### src/rtl/uart_tx.sv
// ---------------------------------------------------------------------------
// uart_tx -- serial UART transmitter.
//
// Sends one frame per accepted word on an idle-high line:
//   start bit (0), DATA_BITS data bits LSB first, optional parity bit,
//   stop bit (1) lasting STOP_BIT_TICKS ticks.
// Bit timing comes from tx_tick, an oversampling enable at 16 ticks per bit.
//
// Ports
//   sys_clk      : system clock, rising edge
//   rst          : synchronous active-high reset, aborts any frame
//   tx_tick      : 16x oversampling enable, one sys_clk wide
//   tx_start     : send request, honoured only while idle
//   tx_din       : word to send, captured on acceptance
//   tx_dout      : registered serial line
//   tx_busy      : high while a frame is in progress
//   tx_done_tick : one-cycle pulse in the last cycle of the stop bit
//   state_dbg    : current FSM state (IDLE=0 START=1 DATA=2 PARITY=3 STOP=4)
//
// Handshake: tx_start is a request sampled every cycle; it is accepted only
// when the FSM is IDLE (tx_busy=0). There is no queueing, so a request made
// while busy, or in the tx_done_tick cycle, is dropped.
// ---------------------------------------------------------------------------
module uart_tx #(
  parameter int DATA_BITS      = 8,
  parameter int STOP_BIT_TICKS = 16,
  parameter int PARITY_EN      = 0,
  parameter int PARITY_ODD     = 0
) (
  input  logic                 sys_clk,
  input  logic                 rst,
  input  logic                 tx_tick,
  input  logic                 tx_start,
  input  logic [DATA_BITS-1:0] tx_din,
  output logic                 tx_dout,
  output logic                 tx_busy,
  output logic                 tx_done_tick,
  output logic [2:0]           state_dbg
);

  // Tick counter must reach STOP_BIT_TICKS-1 when the stop bit is long.
  localparam int CW = (STOP_BIT_TICKS > 16) ? $clog2(STOP_BIT_TICKS) : 4;
  localparam int BW = $clog2(DATA_BITS);

  localparam logic [CW-1:0] BIT_LAST_TICK  = CW'(15);
  localparam logic [CW-1:0] STOP_LAST_TICK = CW'(STOP_BIT_TICKS - 1);
  localparam logic [BW-1:0] LAST_BIT       = BW'(DATA_BITS - 1);

  typedef enum logic [2:0] {
    IDLE   = 3'd0,
    START  = 3'd1,
    DATA   = 3'd2,
    PARITY = 3'd3,
    STOP   = 3'd4
  } state_t;

  state_t                 state_q, state_d;
  logic [CW-1:0]          tick_q, tick_d;
  logic [BW-1:0]          bit_q, bit_d;
  logic [DATA_BITS-1:0]   shreg_q, shreg_d;
  logic                   par_q, par_d;
  logic                   dout_q, dout_d;
  logic                   done;
  logic                   bit_end;
  logic                   stop_end;

  // A counted tick that completes a 16-tick bit / the stop period.
  assign bit_end  = tx_tick && (tick_q == BIT_LAST_TICK);
  assign stop_end = tx_tick && (tick_q == STOP_LAST_TICK);

  always_ff @(posedge sys_clk) begin
    if (rst) begin
      state_q <= IDLE;
      tick_q  <= '0;
      bit_q   <= '0;
      shreg_q <= '0;
      par_q   <= 1'b0;
      dout_q  <= 1'b1;
    end else begin
      state_q <= state_d;
      tick_q  <= tick_d;
      bit_q   <= bit_d;
      shreg_q <= shreg_d;
      par_q   <= par_d;
      dout_q  <= dout_d;
    end
  end

  always_comb begin
    state_d = state_q;
    tick_d  = tx_tick ? (tick_q + CW'(1)) : tick_q;
    bit_d   = bit_q;
    shreg_d = shreg_q;
    par_d   = par_q;
    done    = 1'b0;

    case (state_q)
      IDLE: begin
        // Ticks are not counted while idle, including the acceptance cycle.
        tick_d = '0;
        if (tx_start) begin
          shreg_d = tx_din;
          par_d   = (^tx_din) ^ (PARITY_ODD != 0);
          bit_d   = '0;
          state_d = START;
        end
      end
      START: begin
        if (bit_end) begin
          tick_d  = '0;
          bit_d   = '0;
          state_d = DATA;
        end
      end
      DATA: begin
        if (bit_end) begin
          tick_d  = '0;
          shreg_d = shreg_q >> 1;
          bit_d   = bit_q + BW'(1);
          if (bit_q == LAST_BIT) begin
            state_d = (PARITY_EN != 0) ? PARITY : STOP;
          end
        end
      end
      PARITY: begin
        if (bit_end) begin
          tick_d  = '0;
          state_d = STOP;
        end
      end
      STOP: begin
        if (stop_end) begin
          tick_d  = '0;
          done    = 1'b1;
          state_d = IDLE;
        end
      end
      default: begin
        tick_d  = '0;
        state_d = IDLE;
      end
    endcase
  end

  // The line value is computed from the next state so the registered
  // output lines up with the state register (no extra cycle of lag).
  always_comb begin
    dout_d = 1'b1;
    case (state_d)
      IDLE:    dout_d = 1'b1;
      START:   dout_d = 1'b0;
      DATA:    dout_d = shreg_d[0];
      PARITY:  dout_d = par_d;
      STOP:    dout_d = 1'b1;
      default: dout_d = 1'b1;
    endcase
  end

  assign tx_dout      = dout_q;
  assign tx_busy      = (state_q != IDLE);
  assign tx_done_tick = done;
  assign state_dbg    = state_q;

endmodule

### config.mk
export PLATFORM = ihp-sg13g2
export DESIGN_NAME = uart_tx
export DESIGN_NICKNAME = d
export VERILOG_FILES = /design/src/rtl/uart_tx.sv
export SDC_FILE = /design/constraint.sdc
export NUM_CORES = 1
export LEC_CHECK = 0
export ABC_AREA = 1
export CAP_MARGIN = 20
export CORE_MARGIN = 20
export CORE_UTILIZATION = 50
export DETAILED_ROUTE_END_ITERATION = 12
export DONT_BUFFER_PORTS = 1
export PLACE_DENSITY = 0.63
export SETUP_SLACK_MARGIN = 0.05
export SYNTH_ARGS = -nofsm -noshare
export SYNTH_HDL_FRONTEND = slang
export SYNTH_SLANG_ARGS = --single-unit
### constraint.sdc
create_clock -name sys_clk -period 1.72 [get_ports sys_clk]
set_clock_uncertainty 0.05 [all_clocks]
set_input_delay 0.086 -clock sys_clk [delete_from_list [all_inputs] [get_ports sys_clk]]
set_output_delay 0.086 -clock sys_clk [all_outputs]
set_load 0.05 [all_outputs]
==> key figures, run 1 <==
Floorplan
  – Die Ht: 103 um
  – DIE AREA: 10600 um2
  – FP Rows: 15
  – Initial core utilization: 55.8%
  – I/O Pins: 18
  – Core area: 3540 um2
  – Die Span X: 103 um
  – Tapcells: 0

Timing
  – RSZ-0062 raised after global routing: no
  – Pins Over Slew Limit: 0
  – Tightest Pin Transition: 458 ps
  – Final hold violations: 0
  – Final setup vio count: 0
  – Final hold slack: 0.779 ps
  – Final period util: 83.5%
  – FMAX: 696 MHz
  – Minimum clock period: 1440 ps
  – Setup TNS: 0 ps
  – Slew HR: 81.7%
  – Pins over their fanout limit: 0

Clock network
  – Postcts setup bufs: 0
  – Clock transition at the registers of the reported paths: 60 ps
  – TritonCTS clock tree: built
  – CTS sink cnt: 20
  – Clk root buf: buf_2
  – H-tree depth reported by CTS: 2
  – Clk Latency, worst-skew pair: 190 ps
  – Post-CTS sizing: 0
  – Hold-fix buffers, CTS: 3
  – Clk buf depth: 2
  – CTS buffer count: 5

Cells and area
  – Share of cells above drive strength 1: 7.27%
  – Area Overhead vs Synth: 14.8%
  – Antenna Cells: 0
  – NumNets Final: 179

Worst setup path
  – Critical path fanouts, max: 8
  – Worst EP required: 1750 ps
  – Data arrival time of the worst path: 1460 ps
  – Crit path kind: flip-flop to flip-flop
  – CP Launch Type: flip-flop
  – CP Capture Type: flip-flop

Worst hold path
  – Min-delay worst type: input port to flip-flop

Placed design
  – HPWL Detailed: 2580 um
  – Number of port buffers: 0
  – GPL Wtd Cong: 0.518

Routing
  – Via count: 953
  – Vias/cell: 5.78
  – Drt pass-1 iters: 4
  – Metal4 wire length: 29 um
  – Metal3 wire len: 1660 um
  – Average wire per standard cell: 20.0 um
  – Wirelength, routed: 3300 um
  – Final ANT Viol Nets: 0
  – DRC: 0
  – DR iter-0 viols: 43
  – Routed Metal2 length: 1610 um

Power
  – Peak VDD IR: 3.81 mV
  – Switching part of the total: 17.4%
  – Pwr per Cell Area: 394 nW/um2
  – Clock share of power: 17.2%
  – Comb power frac: 9.5%
  – Net Sw Power: 155 uW
  – Pint: 738 uW
  – Pleak: 84.5 nW
  – Reg power frac: 73.3%

Yosys
  – Sequential share of the synthesized area: 49.6%
  – Dominant cell by count in the synthesized netlist: nand2_1
  – FF+latch count, synth: 20
  – Largest area contributor in the netlist: dfrbpq_1
  – Syn Area/Cell: 15.0 um2
  – List of most frequent post-synthesis cells: 28 x nand2_1, 20 x dfrbpq_1, 12 x a21oi_1
  – Synth Flop Type: dfrbpq_1
  – Synth warn: 1
  – Post-Synthesis Cells: 132
  – Yosys top cell area share: 49.6%
  – Synth area leaders: dfrbpq_1 50%, nand2_1 10%, a21oi_1 5.5%
  – Post-Syn Area: 1980 um2
  – Distinct cells, synth: 23

GRT
  – Initial antenna violation count: 0
  – GR Overflow Total: 0
  – First-pass GRT wire length: 5470 um
  – Vias in the first global route: 961
  – GRT Resource Usage Total: 4.70%
  – Largest net degree at the start of global routing: 12

Status
  – Status: completed

Run
  – Max cap viols: 0
-- state kept, by name, indices dropped and copies added, names as in the netlist --
name       flops
tx_dout        1
tick_q         4
state_dbg      3
par_q          1
shreg_q        8
bit_q          3
-- worst paths after layout --
path,startpoint,to,slack [ps],cells past startpoint
worst max-delay path,state_dbg[1],bit_q[2],280,8
worst min register to register,bit_q[1],bit_q[1],250,2
worst max register to register,state_dbg[1],bit_q[2],280,8
worst min-delay path,tx_din[2],shreg_q[2],0.8,2
-- layer usage --
metal / share of wire, % / vias to the layer above / GRT usage (%)
Metal1: - / 501 / -
Metal2: 49 / 442 / 11.2
Metal3: 50 / 10 / 8.00
Metal4: 0.88 / 0 / 0
Metal5: 0 / - / 0
-- metrics by stage --
stage	worst slack, ps	cells	total power [mW]	utilization, %	area [um2]
2_1_floorplan	238	151	0.727	-	2110
3_3_place_gp	382	154	0.737	60.3	2130
3_5_place_dp	346	154	0.739	60.3	2130
4_1_cts	311	162	0.894	63.0	2230
5_1_grt	224	165	0.924	64.1	2270
6_report	283	165	0.894	64.1	2270
-- power by group through the flow --
stage	clock, mW	combinational, mW	sequential, mW
final	0.154	0.0851	0.655
after global placement	0	0.0722	0.665
after CTS	0.159	0.0806	0.654
after floorplan	0	0.0602	0.667
after global routing	0.174	0.0952	0.654
after detailed placement	0	0.0738	0.665
-- cell usage in the layout, fill, tap and decap left out, drive strengths merged --
master	n
tiehi	20
inv	12
nor3	6
xnor2	6
and3	1
dfrbpq	20
dlygate4sd3	5
nand2b	2
nor2	11
a21o	2
nor2b	5
xor2	3
buf	11
nand3	6
a22oi	8
nand4	1
o21ai	4
a21oi	12
nand2	30
-- worst max-delay path, cell delays in order (launching register included) --
cell and delay (ps):
dfrbpq_1 260, inv_4 50, nor3_1 230, inv_1 150, nor2_2 200, nor2_2 150
nand2_2 90, a21oi_1 90, nor2_1 60
-- layout make-up --
cell class | count | area (um2)
fill | 201 | 1270
sequential | 20 | 980
multi-input combinational | 97 | 900
tie | 20 | 145
timing repair buffer | 11 | 125
inverter | 12 | 72.6
clock buffer | 5 | 45.4
-- cells by family (layout without fill, tap and decap cells) --
group | after synthesis | in the layout | synth area share (%)
simple gates | 62 | 62 | 25.9
buf+inv | 14 | 28 | 4.50
xor+xnor | 9 | 9 | 6.61
other cells | 1 | 20 | 0.367
compound gates | 26 | 26 | 13.0
flops | 20 | 20 | 49.6
Note: power is estimated with default switching activity, not from simulation.
==> inputs of run 2 (changes only) <==
==> constraint.sdc (replaced) <==
create_clock -name sys_clk -period 1.4 [get_ports sys_clk]
set_clock_uncertainty 0.05 [all_clocks]
set_input_delay 0.07 -clock sys_clk [delete_from_list [all_inputs] [get_ports sys_clk]]
set_output_delay 0.07 -clock sys_clk [all_outputs]
set_load 0.05 [all_outputs]
==> run 2 against run 1 <==
Global-route usage up 0.35 points. Routed wire length rose by 9.2%. Setup slack got worse by 120 ps. Critical path depth shrank 1. Sequential share of layout area is 2.2 points lower. First-iteration DRC count is 44% higher. Clock-buffer cell count increased by 3. Worst hold slack better by 71 ps. Utilization grew 3.9 points. Cell count grew 6.7%. Combinational power grew 32%.
==> key figures, run 2 (synthesis gave the netlist of run 1 again) <==
Power
  – Reg power frac: 70.7%
  – Power Total: 1.14 mW
  – Pleak: 82.4 nW
  – Pint: 939 uW
  – Switching part of the total: 17.9%
  – Clock share of power: 19.5%
  – Comb power frac: 9.8%
  – Net Sw Power: 205 uW
  – Pwr per Cell Area: 475 nW/um2
  – Peak VDD IR: 5.49 mV

Timing
  – Final setup vio count: 0
  – Tightest Pin Transition: 242 ps
  – Minimum clock period: 1230 ps
  – Setup TNS: 0 ps
  – Final hold violations: 0
  – Pins Over Slew Limit: 0
  – Final period util: 88.0%
  – Slew HR: 90.3%
  – RSZ-0062 raised after global routing: no
  – Pins over their fanout limit: 0
  – FMAX: 812 MHz

Routing
  – Vias/cell: 5.64
  – Final ANT Viol Nets: 0
  – Average wire per standard cell: 20.5 um
  – Wirelength, routed: 3610 um
  – Routed Metal2 length: 1830 um
  – Metal3 wire len: 1640 um
  – Via count: 993
  – Metal4 wire length: 137 um
  – DRC: 0
  – Drt pass-1 iters: 4
  – DR iter-0 viols: 62

Clock network
  – Clk Latency, worst-skew pair: 190 ps
  – CTS buffer count: 5
  – CTS sink cnt: 20
  – H-tree depth reported by CTS: 2
  – Clk buf depth: 2
  – Clock transition at the registers of the reported paths: 60 ps
  – Clk root buf: buf_2
  – TritonCTS clock tree: built

Worst setup path
  – Worst EP required: 1410 ps
  – Critical path fanouts, max: 5
  – Crit path kind: flip-flop to flip-flop
  – Data arrival time of the worst path: 1250 ps
  – CP Launch Type: flip-flop
  – CP Capture Type: flip-flop

Placed design
  – HPWL Detailed: 2600 um
  – Number of port buffers: 0
  – GPL Wtd Cong: 0.527

GRT
  – Metal2 Track Usage GR: 12.9%
  – Vias in the first global route: 958
  – Largest net degree at the start of global routing: 12
  – Metal4 usage: 0%
  – Metal3 usage: 7.97%
  – Initial antenna violation count: 0
  – First-pass GRT wire length: 5900 um
  – GR Overflow Total: 0
  – GRT Resource Usage Total: 5.05%
  – Top Usage Layer GRT: Metal2

Floorplan
  – FP Rows: 15
  – Initial core utilization: 55.8%
  – Die Ht: 103 um
  – Core area: 3540 um2
  – Tapcells: 0
  – DIE AREA: 10600 um2
  – I/O Pins: 18
  – Die Span X: 103 um

Cells and area
  – Most flop-heavy register: shreg_q
  – Share of cells above drive strength 1: 11.4%
  – Antenna Cells: 0
  – Max reg flops: 8
  – Area Overhead vs Synth: 21.8%
  – NumNets Final: 187
  – Top flop regs: shreg_q: 8 flops, tick_q: 4 flops
  – Most common cell after layout, fill and taps aside: nand2_1
  – Most frequent cells in the layout: 28 x nand2_1, 20 x tiehi, 17 x dfrbpq_1

Worst hold path
  – Min-delay worst type: input port to flip-flop

Run
  – Max cap viols: 0

Status
  – Status: completed
-- run 2: final cells by class --
type,instances,area [um2]
multi-input combinational,97,911
sequential,20,985
fill,175,1130
inverter,12,74.4
timing repair buffer,19,223
tie,20,145
clock buffer,8,67.1
-- run 2: critical path, stage by stage (launching register included) --
cell	delay (ps)
dfrbpq_1	210
nand3_1	170
nor3_2	200
nand3_1	170
nand2_1	90
nand2_1	70
nand2_1	50
nand3_1	90
-- run 2: final timing paths --
kind	startpoint	end	slack [ps]	cells after the start
setup reg to reg	tick_q[0]	tx_dout	170	7
setup / recovery	tick_q[0]	tx_dout	170	7
hold / removal	tx_tick	tick_q[3]	70	4
hold reg to reg	bit_q[1]	bit_q[1]	240	2
-- run 2: through the flow --
step                      hold slack [ps]  utilization (%)  setup slack [ps]  cell area, um2  instances
after floorplan                       144                -              54.0            2120        151
after global placement               78.4             61.0               160            2160        156
after detailed placement             80.3             61.0              66.0            2160        156
after CTS                            1.36             66.8               106            2360        172
after global routing                 69.5             68.0              66.9            2410        176
final                                71.5             68.0               168            2410        176
-- run 2: power groups by stage --
stage | combinational, mW | clock, mW | sequential, mW
2_1_floorplan | 0.0741 | 0 | 0.820
3_3_place_gp | 0.0848 | 0 | 0.822
3_5_place_dp | 0.0863 | 0 | 0.823
4_1_cts | 0.103 | 0.229 | 0.809
5_1_grt | 0.124 | 0.247 | 0.809
6_report | 0.112 | 0.223 | 0.809
-- run 2: what timing repair did --
action,CTS,global route
gates cloned,0,0
setup endpoints to repair,1,4
endpoints found under the hold margin,16,1
setup buffers,0,2
resized for setup,1,1
pin swaps,0,1
hold buffers,8,1
-- run 2: layer usage --
layer | share of wire [%] | vias up
Metal5 | 0 | -
Metal3 | 46 | 25
Metal4 | 3.8 | 0
Metal2 | 51 | 451
Metal1 | - | 517
==> inputs of run 3 (changes only) <==
--- a/config.mk
+++ b/config.mk
@@ -7,12 +7,14 @@
 export LEC_CHECK = 0
 export ABC_AREA = 1
 export CAP_MARGIN = 20
+export CORE_ASPECT_RATIO = 0.75
 export CORE_MARGIN = 20
-export CORE_UTILIZATION = 50
+export CORE_UTILIZATION = 30
 export DETAILED_ROUTE_END_ITERATION = 12
 export DONT_BUFFER_PORTS = 1
-export PLACE_DENSITY = 0.63
+export PLACE_DENSITY = 0.4
 export SETUP_SLACK_MARGIN = 0.05
+export SLEW_MARGIN = 20
 export SYNTH_ARGS = -nofsm -noshare
 export SYNTH_HDL_FRONTEND = slang
 export SYNTH_SLANG_ARGS = --single-unit
==> run 3 against run 2 <==
Worst hold slack worse by 70 ps. Die area up 39%. Combinational power about the same. Critical path depth up 1. Sequential power about the same. Via count down 7.3%. Fmax up 1.8%. Cell area up 0.30%. Routed wire length up 4.1%. Setup slack better by 21 ps. Critical path type unchanged. Critical endpoint is now bit_q[1]. Largest cell class unchanged. Largest power group unchanged.
==> key figures, run 3 (synthesis gave the netlist of run 1 again) <==
Status
  – Status: completed

Clock network
  – Clock transition at the registers of the reported paths: 40 ps
  – CTS buffer count: 5
  – H-tree depth reported by CTS: 2
  – TritonCTS clock tree: built
  – CTS sink cnt: 20
  – Clk root buf: buf_4
  – Clk Latency, worst-skew pair: 190 ps
  – Clk buf depth: 2

Floorplan
  – Core area: 5980 um2
  – FP Rows: 17
  – I/O Pins: 18
  – DIE AREA: 14700 um2
  – Initial core utilization: 33.0%
  – Die Ht: 110 um
  – Die Span X: 134 um
  – Tapcells: 0

Power
  – Power Total: 1.21 mW
  – Pint: 1.00 mW
  – Pleak: 229 nW
  – Comb power frac: 9.1%
  – Reg power frac: 66.7%
  – Peak VDD IR: 4.47 mV
  – Pwr per Cell Area: 503 nW/um2
  – Switching part of the total: 17.4%
  – Net Sw Power: 211 uW
  – Clock share of power: 24.2%

Cells and area
  – Area Overhead vs Synth: 22.1%
  – Top flop regs: shreg_q: 8 flops, tick_q: 4 flops
  – Max reg flops: 8
  – Most frequent cells in the layout: 28 x nand2_1, 20 x tiehi, 17 x dfrbpq_1
  – Share of cells above drive strength 1: 10.3%
  – NumNets Final: 186
  – FILL cells: 394
  – Antenna Cells: 0
  – Most common cell after layout, fill and taps aside: nand2_1
  – Most flop-heavy register: shreg_q
  – Final Util: 40.3%

Timing
  – Minimum clock period: 1210 ps
  – Final hold slack: 1.15 ps
  – Pins over their fanout limit: 0
  – Slew HR: 89.0%
  – Setup TNS: 0 ps
  – Final hold violations: 0
  – FMAX: 826 MHz
  – Final period util: 86.5%
  – Final Worst Setup Slack: 189 ps
  – Final setup vio count: 0
  – Tightest Pin Transition: 275 ps
  – Pins Over Slew Limit: 0
  – RSZ-0062 raised after global routing: yes

Routing
  – Routed Metal2 length: 1830 um
  – DRC: 0
  – Highest Signal Layer: Metal4
  – Drt pass-1 iters: 4
  – Metal4 wire length: 8 um
  – Via count: 921
  – Final ANT Viol Nets: 0
  – Metal3 wire len: 1910 um
  – Vias/cell: 5.26
  – Average wire per standard cell: 21.5 um
  – Wirelength, routed: 3750 um
  – DR iter-0 viols: 18

Worst hold path
  – Hold path startpoint: tx_din[4]
  – Min-delay worst type: input port to flip-flop

GRT
  – GRT Resource Usage Total: 3.80%
  – Vias in the first global route: 1005
  – GR Overflow Total: 0
  – First-pass GRT wire length: 6090 um
  – Largest net degree at the start of global routing: 11
  – Initial antenna violation count: 0

Worst setup path
  – Data arrival time of the worst path: 1230 ps
  – Crit path from: state_dbg[2]
  – CP Launch Type: flip-flop
  – R2r setup slk: 190 ps
  – FF-to-FF Start: state_dbg[2]
  – Critical path fanouts, max: 5
  – CP Capture Type: flip-flop
  – Crit path kind: flip-flop to flip-flop
  – Worst EP required: 1420 ps

Placed design
  – GPL Wtd Cong: 0.498
  – HPWL Detailed: 2880 um
  – Number of port buffers: 0
  – Pre-CTS setup slack: 66.8 ps

Run
  – Max cap viols: 0
==> run 3: worst paths after layout <==
path                     end  depth (start not counted)
setup / recovery    bit_q[1]                          8
hold / removal    shreg_q[4]                          2
setup reg to reg    bit_q[1]                          8
hold reg to reg     bit_q[1]                          2
==> run 3: layer usage <==
metal,global-route usage [%],up-vias
Metal1,-,518
Metal2,8.38,401
Metal4,0,0
Metal5,0,-
Metal3,6.95,2
==> run 3: timing repair <==
| action | CTS | global route |
|---|---|---|
| hold endpoints to repair | 11 | 0 |
| setup buffers | 0 | 1 |
| hold buffers | 8 | 0 |
| resized for setup | 0 | 1 |
| endpoints found under the setup margin | 0 | 5 |
==> run 3: worst max-delay path, cell delays in order (launching register included) <==
cell and delay (ps):
dfrbpq_2 190, buf_1 240, nor2b_1 150, nand3_1 90, buf_1 90, nand2_2 90
o21ai_1 60, nand2_1 60, nor2_1 60
==> run 3: through the flow <==
step           instance area, um2  std cells
6_report                     2410        175
5_1_grt                      2410        175
4_1_cts                      2390        173
3_5_place_dp                 2170        157
3_3_place_gp                 2170        157
2_1_floorplan                2120        151
==> run 3: power by group through the flow <==
stage / Clock, mW / Sequential [mW] / Combinational [mW]
6_report: 0.293 / 0.809 / 0.111
5_1_grt: 0.327 / 0.810 / 0.125
4_1_cts: 0.301 / 0.809 / 0.111
3_5_place_dp: 0 / 0.819 / 0.0928
3_3_place_gp: 0 / 0.818 / 0.0932
2_1_floorplan: 0 / 0.820 / 0.0741
==> run 3: layout make-up <==
cell class	count	area (um2)	area share, %
Clock buffer	8	94.3	3.91
Timing Repair Buffer	18	203	8.42
Tie cell	20	145	6.02
Inverter	12	74.4	3.08
Multi-Input combinational cell	97	911	37.7
Sequential cell	20	985	40.8
